## src/rtl/pipeline_hazard_ctrl.sv

```systemverilog
// pipeline_hazard_ctrl
//   Central stall/flush controller for the 5-stage pipeline. Combines the forwarding unit's
//   data_shadow hazard, fetch/data cache handshakes, EX branch resolution and MEM halt into
//   per-latch enable/flush controls and the PC enable. Also keeps a sticky halt latch,
//   saturating stall/flush counters and a watchdog on back-to-back data_shadow stalls.
//
// Ports
//   CLK, nRST      clock, synchronous active-low reset
//   ihit, dhit     fetch / data access complete this cycle
//   mem_access     MEM-stage instruction reads or writes data memory
//   data_shadow    EX operand/order hazard against MEM (from the forwarding unit)
//   branch_taken   EX redirect
//   halt           HALT instruction valid in MEM
//   pc_en          PC update enable
//   *_en, *_flush  latch enable / bubble insert (flush wins over enable)
//   halted         registered, sticky halt status
//   stall_cnt      saturating count of non-halted cycles with pc_en=0
//   flush_cnt      saturating count of branch redirects taken
//   shadow_err     sticky data_shadow watchdog error
module pipeline_hazard_ctrl #(
    parameter int unsigned CNT_W        = 32,
    parameter int unsigned SHADOW_LIMIT = 2
) (
    input  logic             CLK,
    input  logic             nRST,
    input  logic             ihit,
    input  logic             dhit,
    input  logic             mem_access,
    input  logic             data_shadow,
    input  logic             branch_taken,
    input  logic             halt,
    output logic             pc_en,
    output logic             fd_en,
    output logic             de_en,
    output logic             em_en,
    output logic             mw_en,
    output logic             fd_flush,
    output logic             de_flush,
    output logic             em_flush,
    output logic             mw_flush,
    output logic             halted,
    output logic [CNT_W-1:0] stall_cnt,
    output logic [CNT_W-1:0] flush_cnt,
    output logic             shadow_err
);

    // Run counter only needs to reach SHADOW_LIMIT; +2 keeps the width >= 1 for any limit.
    localparam int unsigned RunW = $clog2(SHADOW_LIMIT + 2);

    typedef enum logic [1:0] {
        StRun,
        StDwait,
        StHalted
    } state_e;

    state_e            state_q, state_d;
    logic              halted_q;
    logic [CNT_W-1:0]  stall_q;
    logic [CNT_W-1:0]  flush_q;
    logic              err_q;
    logic [RunW-1:0]   run_q;
    logic              shadow_sel;
    logic              branch_sel;

    // Mealy enables/flushes and next state.
    always_comb begin
        pc_en      = 1'b1;
        fd_en      = 1'b1;
        de_en      = 1'b1;
        em_en      = 1'b1;
        mw_en      = 1'b1;
        fd_flush   = 1'b0;
        de_flush   = 1'b0;
        em_flush   = 1'b0;
        mw_flush   = 1'b0;
        shadow_sel = 1'b0;
        branch_sel = 1'b0;
        state_d    = state_q;

        if (!nRST) begin
            pc_en    = 1'b0;
            fd_en    = 1'b0;
            de_en    = 1'b0;
            em_en    = 1'b0;
            mw_en    = 1'b0;
            fd_flush = 1'b1;
            de_flush = 1'b1;
            em_flush = 1'b1;
            mw_flush = 1'b1;
            state_d  = StRun;
        end else begin
            case (state_q)
                StHalted: begin
                    pc_en = 1'b0;
                    fd_en = 1'b0;
                    de_en = 1'b0;
                    em_en = 1'b0;
                    mw_en = 1'b0;
                end
                default: begin
                    // A pending data access (new or still outstanding) blocks everything
                    // except the halt check, which only runs once dhit arrives in DWAIT.
                    if (state_q == StDwait && !dhit) begin
                        pc_en    = 1'b0;
                        fd_en    = 1'b0;
                        de_en    = 1'b0;
                        em_en    = 1'b0;
                        mw_flush = 1'b1;
                        state_d  = StDwait;
                    end else if (halt) begin
                        pc_en   = 1'b0;
                        fd_en   = 1'b0;
                        de_en   = 1'b0;
                        em_en   = 1'b0;
                        mw_en   = 1'b0;
                        state_d = StHalted;
                    end else if (mem_access && !dhit) begin
                        pc_en    = 1'b0;
                        fd_en    = 1'b0;
                        de_en    = 1'b0;
                        em_en    = 1'b0;
                        mw_flush = 1'b1;
                        state_d  = StDwait;
                    end else begin
                        state_d = StRun;
                        if (data_shadow) begin
                            // Any concurrent branch is dropped; EX re-resolves it next cycle.
                            pc_en      = 1'b0;
                            fd_en      = 1'b0;
                            de_en      = 1'b0;
                            em_flush   = 1'b1;
                            shadow_sel = 1'b1;
                        end else if (branch_taken) begin
                            fd_flush   = 1'b1;
                            de_flush   = 1'b1;
                            branch_sel = 1'b1;
                        end else if (!ihit) begin
                            pc_en    = 1'b0;
                            fd_flush = 1'b1;
                        end
                    end
                end
            endcase
        end
    end

    always_ff @(posedge CLK) begin
        if (!nRST) begin
            state_q  <= StRun;
            halted_q <= 1'b0;
            stall_q  <= '0;
            flush_q  <= '0;
            err_q    <= 1'b0;
            run_q    <= '0;
        end else begin
            state_q  <= state_d;
            halted_q <= (state_d == StHalted);
            if (state_q != StHalted) begin
                if (!pc_en && stall_q != '1) begin
                    stall_q <= stall_q + CNT_W'(1);
                end
                if (branch_sel && flush_q != '1) begin
                    flush_q <= flush_q + CNT_W'(1);
                end
            end
            // run_q parks at SHADOW_LIMIT; one more shadow cycle trips the error.
            if (shadow_sel) begin
                if (run_q >= RunW'(SHADOW_LIMIT)) begin
                    err_q <= 1'b1;
                end else begin
                    run_q <= run_q + RunW'(1);
                end
            end else begin
                run_q <= '0;
            end
        end
    end

    assign halted     = halted_q;
    assign stall_cnt  = stall_q;
    assign flush_cnt  = flush_q;
    assign shadow_err = err_q;

endmodule
```

## config.mk

```make
export PLATFORM = ihp-sg13g2
export DESIGN_NAME = pipeline_hazard_ctrl
export DESIGN_NICKNAME = d
export VERILOG_FILES = /design/src/rtl/pipeline_hazard_ctrl.sv
export SDC_FILE = /design/constraint.sdc
export NUM_CORES = 1
export LEC_CHECK = 0
export ABC_AREA = 1
export ABC_CLOCK_PERIOD_IN_PS = 2550
export BUFFER_PORTS_ARGS = -buffer_cell sg13g2_buf_2
export CELL_PAD_IN_SITES_DETAIL_PLACEMENT = 1
export CELL_PAD_IN_SITES_GLOBAL_PLACEMENT = 1
export CORE_MARGIN = 22
export CORE_UTILIZATION = 35
export CTS_BUF_LIST = sg13g2_buf_8
export CTS_CLUSTER_SIZE = 7
export DETAILED_ROUTE_END_ITERATION = 16
export PLACE_DENSITY = 0.67
export SETUP_SLACK_MARGIN = 0.2
export SLEW_MARGIN = 20
export SYNTH_ARGS = -nofsm -noshare
export SYNTH_HDL_FRONTEND = slang
export SYNTH_SLANG_ARGS = --single-unit
```

## constraint.sdc

```tcl
create_clock -name CLK -period 2.55 [get_ports CLK]
set_input_delay 0.255 -clock CLK [delete_from_list [all_inputs] [get_ports CLK]]
set_output_delay 0.255 -clock CLK [all_outputs]
set_load 0.03 [all_outputs]
```

=== Yosys cells after proc, flatten, opt, wreduce, memory -nomap -nowiden ===
Cells that the tools add are included.

* Register bits: 70
* Input bits: 8
* Output and inout port bits: 75
* Word-level logic and storage cells: 82

* Add/sub/neg operators: 3
* Magnitude comparators: 1
* Equality and inequality tests: 6
* Multiplexer cells: 56
* Reductions and logical operators: 10

{| class="wikitable"
|+ Operators by type and width
! operator !! count
|-
| adder 32 x 1 -> 32 bit, second input constant || 2
|-
| != test 32 bit, second input constant || 2
|-
| 2-to-1 mux 1 bit || 52
|-
| 2-to-1 mux 2 bit || 4
|-
| AND reduction 2 bit || 4
|-
| equality test 2 bit, second input constant || 2
|-
| logical AND 1 bit || 4
|-
| adder 2 x 1 -> 2 bit, second input constant || 1
|-
| equality test 2 x 1 -> 1 bit, second input constant || 1
|-
| greater-or-equal comparator 2 bit, second input constant || 1
|-
| zero test 1 bit || 2
|-
| != test 2 bit, second input constant || 1
|}

=== Logic depth before layout (Yosys ltp) ===
Gate-level depths: netlist of the first run.

* Depth in word-level cells: 11
* Gate-level depth with buffers: 22
* Gate-level depth less buffers: 22

=== Worst setup path before layout of the first run ===
No wires, ideal clock.

* Path type: reg2reg
* From: register flush_q[0], in the netlist flush_cnt[0]
* To: register flush_q[19], in the netlist flush_cnt[19]
* Data arrival time: 2.045 ns
* Required time: 2.424 ns
* Path slack: 0.379 ns
* Cell stages (with the launch flop): 18
* Period minus slack after synthesis: 2.171 ns
* Cell sequence: dfrbpq_1 nand2_2 nor3_2 nand4_1 nor3_2 nand3_1 nor3_2 nand3_1 nor3_1 nand4_1 nor3_1 nand4_1 buf_1 nand2_1 buf_4 buf_2 nand2_1 a21oi_1

* Word-level cells in the longest chain between the ends: 3
* Elaborated cells between the ends (all ways): 4
* Those cells by class: 1 x add/sub; 1 x eq/ne; 2 x reduce/logical

{| class="wikitable"
|+ RTL lines
! element !! RTL line !! RTL
|-
| from (decl) || 59 || <nowiki>logic [CNT_W-1:0] flush_q;</nowiki>
|-
| from (signal assigned) || 163 || <nowiki>flush_q <= flush_q + CNT_W'(1);</nowiki>
|-
| parallel branches: the longest is 3 deep, another holds adder 32 x 1 -> 32 bit || -- ||
|}

Several ways; the timed one is not identified.
A chain may end at the register's enable or synchronous reset.

=== Worst setup path in the final report of the first run ===
* From: register stall_q[1], in the netlist stall_cnt[1]
* To: register stall_q[4], in the netlist stall_cnt[4]

* Word-level cells in the longest chain between the ends: 3
* Elaborated cells between the ends (all ways): 4
* Those cells by class: 1 x add/sub; 1 x eq/ne; 2 x reduce/logical

{| class="wikitable"
|+ RTL lines
! element !! RTL line !! RTL
|-
| from (decl) || 58 || <nowiki>logic [CNT_W-1:0] stall_q;</nowiki>
|-
| from (signal assigned) || 160 || <nowiki>stall_q <= stall_q + CNT_W'(1);</nowiki>
|-
| parallel branches: the longest is 3 deep, another holds adder 32 x 1 -> 32 bit || -- ||
|}

Several ways; the timed one is not identified.

==> metrics.txt, run 1 <==
Antenna diodes=0; final worst path period share=90.9%; chain of cells forming the critical path=nand2_2 > nor2_2 > nand2_2 > nor2_2 > nand2_2 > nor2_2 > nand2_2 > nor2_2 > nand2b_2 > nor2_2 > nand2b_2 > nor3_2 > nand3_1 > nor3_2 > nand3_1 > buf_2 > nor2_2 > a21oi_2 > buf_8 > nand2_1 > nand2_1 > a21oi_2; initial standard-cell utilization of the core=36.0%; pin count of the biggest net entering global routing=17; slew at the pin closest to its max-slew limit=326 ps; time the final worst path needs with I/O delays and setup=2320 ps; per-instance average area after synthesis=14.2 um^2; overflow left after global routing=0; Seq/Total Area, Yosys=46.8%; drc violations=0; setup repair after global routing missed its margin=true; leakage power total=0.626 uW; Die Height=188 um; number of maximum-capacitance violations=0; Total Routing Usage GR=6.24%; Worst-path clk slew=30 ps; fillers=1,487; register bit count reported by yosys=69; maximum clock rate=0.431 GHz; fraction of layout instances using a drive strength above 1=25.3%; routed wire length=17.2 mm; Metal4 wire length=126 um; data arrival time of the critical path=2420 ps; die outline width=188 um; number of top-level pins=83; antenna violations before repair=0; layout overhead on the synthesized area=31.7%; number of DRC violations after detailed-routing iteration 0=124; average wire length per cell after detail routing=23.3 um; cts bufs inserted=17; Core Rows=37; cell with the biggest individual delay on the critical path=sg13g2_dfrbpq_2; global-route wire length before repair=25.2 mm; Initial DRT Pass Iterations=4; cell count after placement=662; number of H-tree levels=4; vias per inst=5.19; Hold Path Stages=3; status=finished, violations left; kind of start point of the critical path=register; setup violators final=0; maximum fanout encountered on the critical timing path=8; Netlist Area Pre-Place=0.00722 mm^2; Finished Layout Cells=739; most prevalent standard cell on the critical path=sg13g2_nor2_2; kind of path behind the tightest hold check=in -> reg; worst voltage drop across the vdd grid=0.00477 V; worst hold slack=243 ps; number of cells on the critical path=22; largest buffer count on any clock path=2; violated checks=fanout limit; clock sink count=69; endpoint class of the critical path=register; Gate Count Post-Synth=508; Layout Nets=738; clock latency on the worst-skew pair=230 ps; logic depth of the worst register-to-register path=22; required time reported for the critical path endpoint=2650 ps; antenna violation net count after detailed routing=0; number of max-fanout violations in the final report=1; crit path kind=reg -> reg; Die Area=0.0352 mm^2; input/output buffers=82; Clock Tree Root=sg13g2_buf_8; tap cell count=0; PD cells=258 mW/mm^2; wl on Metal2=10.2 mm; core region area=0.0201 mm^2; number of distinct standard cells referenced by the synthesized netlist=28; number of warnings issued by yosys=1; clock tree from TritonCTS=done; Max transition margin=87.0%; clock skew after layout=4.21 ps; estimated wirelength of the detail-placed design=13.0 mm; routed wl Metal3=6.91 mm; count of final hold-check violations=0; detailed-route via count=3,832; number of buffer and inverter stages on the critical path=2; number of global-route vias before repair=3,849; CP delay by family, top=simple AND/OR/NAND/NOR gates; placer congestion estimate=0.512; Pins Over Slew Limit=0; largest stage delay on the critical path=200 ps
registers in the layout, indices dropped and copies added (netlist names):
| register | count |
|---|---|
| flush_cnt | 32 |
| stall_cnt | 32 |
| run_q | 2 |
| state_q | 2 |
| shadow_err | 1 |
where the power goes:
| part | switching [uW] | internal, uW |
|---|---|---|
| sequential | 9.77 | 1480 |
| combinational | 97.4 | 50.7 |
| clock | 318 | 497 |
| total | 425 | 2030 |
cells by family (layout without fill, tap and decap cells):
family,after synthesis,in the layout,synth area share [%]
XOR/XNOR,24,24,4.82
AND/OR/NAND/NOR,255,255,31.1
AO/OA/AOI/OAI,69,69,9.17
buffers and inverters,90,253,8.04
flip-flops,69,69,46.8
other,1,69,0.100
tightest hold or removal path: stages:
cell and delay (ps):
sg13g2_buf_2 70, sg13g2_nand3_1 50, sg13g2_a21oi_1 60
per-layer routing:
metal   share of wire [%]  vias up  global-route usage, %
Metal3                 40       26                   9.40
Metal5                  0        -                      0
Metal4               0.73        0                      0
Metal2                 59     1721                   16.4
Metal1                  -     2085                      -
synthesized netlist by cell type, drive strengths merged:
master,instances,area [um^2]
nand2b,10,118
dfrbpq,69,3380
tiehi,1,7.26
nand4,11,120
and2,3,27.2
inv,65,354
nand2,94,711
buf,25,227
nand3,46,417
nor2b,20,181
xnor2,21,305
nand3b,2,25.4
nor4,3,32.7
a21oi,57,550
or2,1,9.07
xor2,3,43.5
o21ai,11,99.8
nor3,26,294
nor2,39,308
a21o,1,12.7
cell type report:
cell class | count | area, um^2 | area share [%]
Clock inverter | 11 | 59.9 | 0.629
Inverter | 65 | 356 | 3.74
Multi-Input combinational cell | 348 | 3410 | 35.8
Sequential cell | 69 | 3390 | 35.6
Clock buffer | 17 | 401 | 4.21
Timing Repair Buffer | 160 | 1400 | 14.7
Tie cell | 69 | 501 | 5.26
repair_timing:
action | 4_1_cts | 5_1_grt
endpoints found under the setup margin | 35 | 64
hold buffers | 0 | 0
gates resized for setup | 4 | 54
setup buffers | 10 | 39
pin swaps | 7 | 32
per-stage QoR:
| step | setup TNS [ps] | power [uW] | setup slack [ps] | util, % | instance area (um^2) |
|---|---|---|---|---|---|
| 6_report | 0 | 2460 | 232 | 47.4 | 9510 |
| 5_1_grt | 0 | 2550 | 34.4 | 47.4 | 9510 |
| 4_1_cts | 0 | 2460 | 203 | 44.8 | 9000 |
| 3_5_place_dp | -33.5 | 1630 | -28.4 | 42.1 | 8450 |
| 3_3_place_gp | 0 | 1630 | 27.4 | 42.1 | 8450 |
| 2_1_floorplan | 0 | 1590 | 379 | - | 7720 |
cells in the final DEF (no fill, tap or decap), drive strengths merged, types with 20 or more instances in the layout:
cell type  Yosys  layout
nor2          39      39
tiehi          1      69
nand3         46      46
nand2         94      94
nor3          26      26
buf           25     177
nor2b         20      20
inv           65      76
xnor2         21      21
dfrbpq        69      69
a21oi         57      57
worst paths after layout:
kind	startpoint	to	slack [ps]
setup / recovery	stall_cnt[1]	stall_cnt[4]	230
hold / removal	data_shadow	shadow_err	240
hold reg to reg	run_q[0]	run_q[0]	300
setup reg to reg	stall_cnt[1]	stall_cnt[4]	230
No activity file was read; power rests on OpenSTA's default activity.
==> run 2: changes to the inputs <==
--- a/config.mk
+++ b/config.mk
@@ -8,3 +8,2 @@
 export ABC_AREA = 1
-export ABC_CLOCK_PERIOD_IN_PS = 2550
 export BUFFER_PORTS_ARGS = -buffer_cell sg13g2_buf_2
==> constraint.sdc (replaced) <==
create_clock -name CLK -period 2.55 [get_ports CLK]
set_input_delay 0.51 -clock CLK [delete_from_list [all_inputs] [get_ports CLK]]
set_output_delay 0.51 -clock CLK [all_outputs]
set_load 0.03 [all_outputs]
==> run 2 against run 1 <==
Effect of this change: register-to-register slack got worse by 40 ps; clock skew decreased by 0.50 ps; sequential power about the same; flip-flop and latch count did not move; highest routed layer unchanged; critical path depth is the same; sequential share of layout area down 0.99 points; wire length grew 4.3%; non-clock buffer count rose by 9; global-route usage up 0.25 points; largest cell class unchanged; the run still ends with fanout limit unresolved.
==> metrics.txt, run 2 (same netlist as run 1, synthesis figures left out) <==
Clock Tree Root=sg13g2_buf_8; CP Launch Point=stall_cnt[0]; reported net switching power=436 uW (+2.4%); CP delay by family, top=simple AND/OR/NAND/NOR gates; leakage power total=0.612 uW (-2.2%); most frequent standard cell in the layout excluding fill and tap cells=sg13g2_buf_2; number of maximum-capacitance violations=0 (unchanged); endpoint class of the critical path=register; PD cells=253 mW/mm^2 (-2.1%); violated checks=fanout limit; antenna violation net count after detailed routing=0 (unchanged); largest buffer count on any clock path=2 (unchanged); Worst Setup Slack post-DPL=51.8 ps (+80.2 ps); required time reported for the critical path endpoint=2650 ps (about the same); setup repair after global routing missed its margin=true; clock sink count=69 (unchanged); number of buffers inserted for hold repair after clock tree synthesis=0 (unchanged); Worst Slack Setup Final=189 ps (-43.1 ps); Sum Neg Setup Slack=0 ps (unchanged); cell count after placement=666 (+0.60%); fraction of layout instances using a drive strength above 1=28.2% (+2.9 points); routed wire length=18.0 mm (+4.3%); count of final hold-check violations=0 (unchanged); vias per inst=5.20 (+0.32%); area after detailed placement=0.00848 mm^2 (+0.32%); time the final worst path needs with I/O delays and setup=2360 ps (+43.1 ps); antenna violations before repair=0 (unchanged); clock skew after layout=3.71 ps (-0.503 ps); number of buffer and inverter stages on the critical path=2 (unchanged); detailed-route via count=3,891 (+1.5%); number of max-fanout violations in the final report=1 (unchanged); power share of the sequential group=60.3% (-0.5 points); tap cell count=0 (unchanged); slew at the pin closest to its max-slew limit=322 ps (-3.64 ps); overall power of the completed layout=2470 uW (+0.66%); Die Height=188 um (unchanged); cell with the biggest individual delay on the critical path=sg13g2_dfrbpq_2; number of top-level pins=83 (unchanged); most prevalent standard cell on the critical path=sg13g2_nor2_2; Pins Over Slew Limit=0 (unchanged); fillers=1,469 (-1.2%); number of H-tree levels=4 (unchanged); number of DRC violations after detailed-routing iteration 0=184 (+48%); final worst path period share=92.6% (+1.7 points); Hold Startpoint=run_q[0]; Internal Dissipation=2040 uW (+0.29%); number of global-route vias before repair=4,051 (+5.2%); chain of cells forming the critical path=nand2_2 > nor2_2 > nand2_2 > nor2_2 > nand2_2 > nor2_2 > nand2_2 > nor2_2 > nand2b_2 > nor2_2 > nand2b_2 > nor3_2 > nand3_1 > nor3_2 > nand3_1 > nor2_2 > a21oi_2 > buf_2 > buf_8 > nand2b_2 > nand2_2 > a21oi_2; maximum clock rate=0.423 GHz (-1.8%); combinational power share=6.5% (+0.5 points); core region area=0.0201 mm^2 (unchanged); Max transition margin=87.1% (+0.14 points); estimated wirelength of the detail-placed design=13.1 mm (+0.83%); Final Cell Area=0.00979 mm^2 (+2.9%); Die Area=0.0352 mm^2 (unchanged); global-route wire length before repair=26.4 mm (+4.7%); maximum fanout encountered on the critical timing path=8 (unchanged); worst voltage drop across the vdd grid=0.00569 V (+19%); Worst-path clk slew=30 ps (about the same); commonest cells after routing, fill and taps aside=91 x sg13g2_buf_2, 76 x sg13g2_inv_1, 69 x sg13g2_tiehi; initial standard-cell utilization of the core=36.0% (unchanged); input/output buffers=82 (unchanged); kind of start point of the critical path=register; Sw Share=17.6% (+0.30 points); status=finished, violations left; pin count of the biggest net entering global routing=17 (unchanged); largest stage delay on the critical path=190 ps (about the same); setup violators final=0 (unchanged); kind of path behind the tightest hold check=reg -> reg; Reg2Reg Launch Point=stall_cnt[0]; Antenna diodes=0 (unchanged); data arrival time of the critical path=2460 ps (+40 ps); clock tree from TritonCTS=done; clock latency on the worst-skew pair=230 ps (about the same); Finished Layout Cells=748 (+1.2%); average wire length per cell after detail routing=24.0 um (+3.0%); share of total power in the clock network=33.2% (about the same); Core Rows=37 (unchanged); Initial DRT Pass Iterations=4 (unchanged); layout overhead on the synthesized area=35.5%; cts bufs inserted=17 (unchanged); crit path kind=reg -> reg; placer congestion estimate=0.513 (+0.16%); die outline width=188 um (unchanged); drc violations=0 (unchanged); overflow left after global routing=0 (unchanged); Layout Nets=747 (+1.2%); Total Routing Usage GR=6.49% (+0.25 points)
## run 2: cell types whose count changed in the layout (fill, tap and decap cells not counted), sizes merged
cell and delta:
buf +9
## run 2: path summary, 6_finish.rpt
check,cells after the start,slack (ps),end
worst max-delay path,22,190,stall_cnt[5]
worst min-delay path,2,290,run_q[0]
worst max register to register,22,190,stall_cnt[5]
worst min register to register,2,290,run_q[0]
## run 2: per-stage QoR
stage               util [%]  hold WS, ps
floorplan                  -          273
global route            48.8          328
CTS                     44.8          301
global placement        42.2          283
detailed placement      42.2          292
finish                  48.8          294
## run 2: area by class of cell
cell class,instances,area [um^2],area share [%]
clock buffers,17,401,4.10
clock inverters,11,59.9,0.612
flip-flops and latches,69,3390,34.6
inverters,65,354,3.62
multi-input cells,348,3500,35.7
tie cells,69,501,5.12
repair buffers,169,1590,16.2
## run 2: what timing repair did
action / 4_1_cts / 5_1_grt
setup buffers: 7 / 47
resized for setup: 3 / 91
endpoints found under the setup margin: 43 / 64
pin swaps: 5 / 33
## run 2: worst reg2reg max path, stage by stage (launching register included)
cell and delay [ps]:
sg13g2_dfrbpq_2 190, sg13g2_nand2_2 60, sg13g2_nor2_2 90, sg13g2_nand2_2 80, sg13g2_nor2_2 90, sg13g2_nand2_2 70
sg13g2_nor2_2 90, sg13g2_nand2_2 60, sg13g2_nor2_2 80, sg13g2_nand2b_2 60, sg13g2_nor2_2 80, sg13g2_nand2b_2 90
sg13g2_nor3_2 140, sg13g2_nand3_1 140, sg13g2_nor3_2 130, sg13g2_nand3_1 160, sg13g2_nor2_2 140, sg13g2_a21oi_2 120
sg13g2_buf_2 110, sg13g2_buf_8 90, sg13g2_nand2b_2 50, sg13g2_nand2_2 60, sg13g2_a21oi_2 70
## run 2: routing by layer
metal | wire [um] | vias to the layer above | share of wire [%] | track usage [%]
Metal1 | - | 2102 | - | -
Metal2 | 10700 | 1749 | 60 | 17.4
Metal3 | 6930 | 40 | 39 | 9.34
Metal4 | 317 | 0 | 1.8 | 0.239
Metal5 | 0 | - | 0 | 0
## run 2: power groups by stage
| stage | Combinational, uW | Sequential (uW) | Clock, uW |
|---|---|---|---|
| after global placement | 127 | 1510 | 0 |
| after global routing | 176 | 1490 | 893 |
| after detailed placement | 129 | 1510 | 0 |
| after CTS | 132 | 1490 | 842 |
| after floorplan | 77.6 | 1520 | 0 |
| final | 160 | 1490 | 821 |
==> run 3: changes to the inputs <==
- clock period: 2.55 -> 2.4 ns (I/O delays scaled with it)
==> run 3 against run 2 <==
Effect of this change: via count fell by 0.54%; final cell count rose by 1.6%; cell area rose by 1.2%; clock skew rose by 2.3 ps; maximum frequency rose by 7.4%; combinational power barely moved; hold slack improved by 3.8 ps; first-iteration DRC count fell by 10%; flip-flop and latch count did not move; core utilization rose by 0.60 points; critical path depth rose by 1; critical path type unchanged; the flow still finishes with violations (fanout limit).
==> metrics.txt, run 3 (same netlist as run 1, synthesis figures left out) <==
number of global-route vias before repair=4,023 (-0.69%); Worst Slack Setup Final=200 ps (+11.7 ps); Reg2Reg Launch Point=stall_cnt[0]; setup repair after global routing missed its margin=true; logic depth of the worst register-to-register path=23 (+4.5%); CP Launch Point=stall_cnt[0]; number of top-level pins=83 (unchanged); core region area=0.0201 mm^2 (unchanged); number of cells on the critical path=23 (+4.5%); pin count of the biggest net entering global routing=17 (unchanged); Pins Over Slew Limit=0 (unchanged); setup violators final=0 (unchanged); status=finished, violations left; count of final hold-check violations=0 (unchanged); largest buffer count on any clock path=2 (unchanged); tap cell count=0 (unchanged); routed wl Metal3=6.92 mm (-0.17%); number of max-fanout violations in the final report=1 (unchanged); global-route wire length before repair=26.5 mm (+0.38%); number of maximum-capacitance violations=0 (unchanged); estimated wirelength of the detail-placed design=13.2 mm (+0.65%); Hold Startpoint=shadow_err; initial standard-cell utilization of the core=36.0% (unchanged); detailed-route via count=3,870 (-0.54%); endpoint class of the critical path=register; wl on Metal2=10.7 mm (-0.29%); Multi-input gate area=0.00354 mm^2 (+1.3%); cts bufs inserted=17 (unchanged); Max transition margin=89.5% (+2.4 points); PD cells=265 mW/mm^2 (+4.7%); Metal4 wire length=299 um (-5.7%); clock tree from TritonCTS=done; Clock Tree Root=sg13g2_buf_8; CP delay by family, top=simple AND/OR/NAND/NOR gates; Sum Neg Setup Slack=0 ps (unchanged); worst setup path end=stall_cnt[30]; Final Cell Area=0.00991 mm^2 (+1.2%); crit path kind=reg -> reg; required time reported for the critical path endpoint=2510 ps (-140 ps); fraction of layout instances using a drive strength above 1=29.6% (+1.4 points); antenna violation net count after detailed routing=0 (unchanged); input/output buffers=82 (unchanged); routed wire length=17.9 mm (-0.35%); area occupied by registers=0.00339 mm^2 (unchanged); antenna violations before repair=0 (unchanged); clock skew after layout=6.04 ps (+2.32 ps); Die Area=0.0352 mm^2 (unchanged); Antenna diodes=0 (unchanged); data arrival time of the critical path=2310 ps (-150 ps); Total Routing Usage GR=6.52% (+0.036 points); number of buffer and inverter stages on the critical path=4 (+2); kind of start point of the critical path=register; most prevalent standard cell on the critical path=sg13g2_nor2_2; number of H-tree levels=4 (unchanged); time the final worst path needs with I/O delays and setup=2200 ps (-162 ps); Layout Nets=759 (+1.6%); endpoint of the worst register-to-register path=stall_cnt[30]; overflow left after global routing=0 (unchanged); worst voltage drop across the vdd grid=0.00698 V (+23%); violated checks=fanout limit; Max Used Layer=Metal4; area after detailed placement=0.00853 mm^2 (+0.69%); largest stage delay on the critical path=190 ps (about the same); placer congestion estimate=0.516 (+0.68%); drc violations=0 (unchanged); kind of path behind the tightest hold check=reg -> reg; Die Height=188 um (unchanged); slew at the pin closest to its max-slew limit=262 ps (-60.2 ps); clock sink count=69 (unchanged); Core Rows=37 (unchanged); die outline width=188 um (unchanged); number of DRC violations after detailed-routing iteration 0=165 (-10%); setup slack on the worst flop-to-flop path=200 ps (about the same); vias per inst=5.09 (-2.1%); clock latency on the worst-skew pair=230 ps (about the same); Worst-path clk slew=30 ps (about the same); fillers=1,477 (+0.54%); average wire length per cell after detail routing=23.5 um (-1.9%); chain of cells forming the critical path=nand2_2 > nor2_2 > nand2_2 > nor2_2 > nand2_2 > nor2_2 > nand2_2 > nor2_2 > nand2b_2 > nor2_2 > nand2b_2 > nor3_2 > nand3_1 > nor3_2 > nand3_1 > nor2_2 > buf_1 > buf_1 > buf_2 > buf_2 > nand2_2 > nor2b_1 > nor3_1; cell with the biggest individual delay on the critical path=sg13g2_dfrbpq_2; commonest cells after routing, fill and taps aside=95 x sg13g2_buf_2, 75 x sg13g2_buf_1, 74 x sg13g2_inv_1; maximum fanout encountered on the critical timing path=3 (-5); layout overhead on the synthesized area=37.2%; maximum clock rate=0.455 GHz (+7.4%); most frequent standard cell in the layout excluding fill and tap cells=sg13g2_buf_2; Worst Setup Slack post-DPL=13.6 ps (-38.2 ps); leakage power total=0.605 uW (-1.1%); final worst path period share=91.6% (-0.95 points); Initial DRT Pass Iterations=4 (unchanged)
==> run 3: changes by cell type in the layout (fill, tap and decap cells not counted), sizes merged <==
cell / change
buf: +12
==> run 3: repair_timing <==
action	CTS	global route
setup endpoints to repair	58	65
pin swaps	11	29
setup buffers	26	33
hold buffers	0	0
gates resized for setup	13	90
==> run 3: worst min-delay path, stage by stage (launching register included) <==
cell and delay, ps:
sg13g2_dfrbpq_1 170, sg13g2_inv_1 30, sg13g2_a21oi_1 50
==> run 3: per-stage QoR <==
stage | hold slack (ps) | power [uW] | util [%] | std cells
2_1_floorplan | 273 | 1690 | - | 576
3_3_place_gp | 283 | 1740 | 42.5 | 673
3_5_place_dp | 293 | 1740 | 42.5 | 673
4_1_cts | 302 | 2630 | 46.0 | 727
5_1_grt | 315 | 2710 | 49.4 | 760
6_report | 298 | 2620 | 49.4 | 760
==> run 3: where the power goes <==
group / internal, uW / switching [uW]
Sequential: 1580 / 10.1
Clock: 529 / 344
Combinational: 54.2 / 107
Total: 2160 / 461
==> run 3: routing by layer <==
metal / global-route usage, % / vias to the layer above
Metal4: 0.101 / 0
Metal3: 9.59 / 52
Metal2: 17.3 / 1694
Metal5: 0 / -
Metal1: - / 2124
==> run 3: worst min-delay path by stage <==
| stage | slack, ps | endpoint | cells after the start |
|---|---|---|---|
| 2_1_floorplan | 270 | run_q[0] | 2 |
| 6_report | 300 | shadow_err | 2 |
| 5_1_grt | 320 | shadow_err | 2 |
| 4_1_cts | 300 | flush_cnt[29] | 2 |
| 3_5_place_dp | 290 | shadow_err | 2 |
| 3_3_place_gp | 280 | run_q[0] | 2 |
==> run 3: area by class of cell <==
cell class | count | area share (%)
clock buffers | 17 | 4.05
flip-flops and latches | 69 | 34.2
repair buffers | 181 | 16.7
clock inverters | 11 | 0.604
multi-input cells | 348 | 35.8
inverters | 65 | 3.61
tie cells | 69 | 5.05
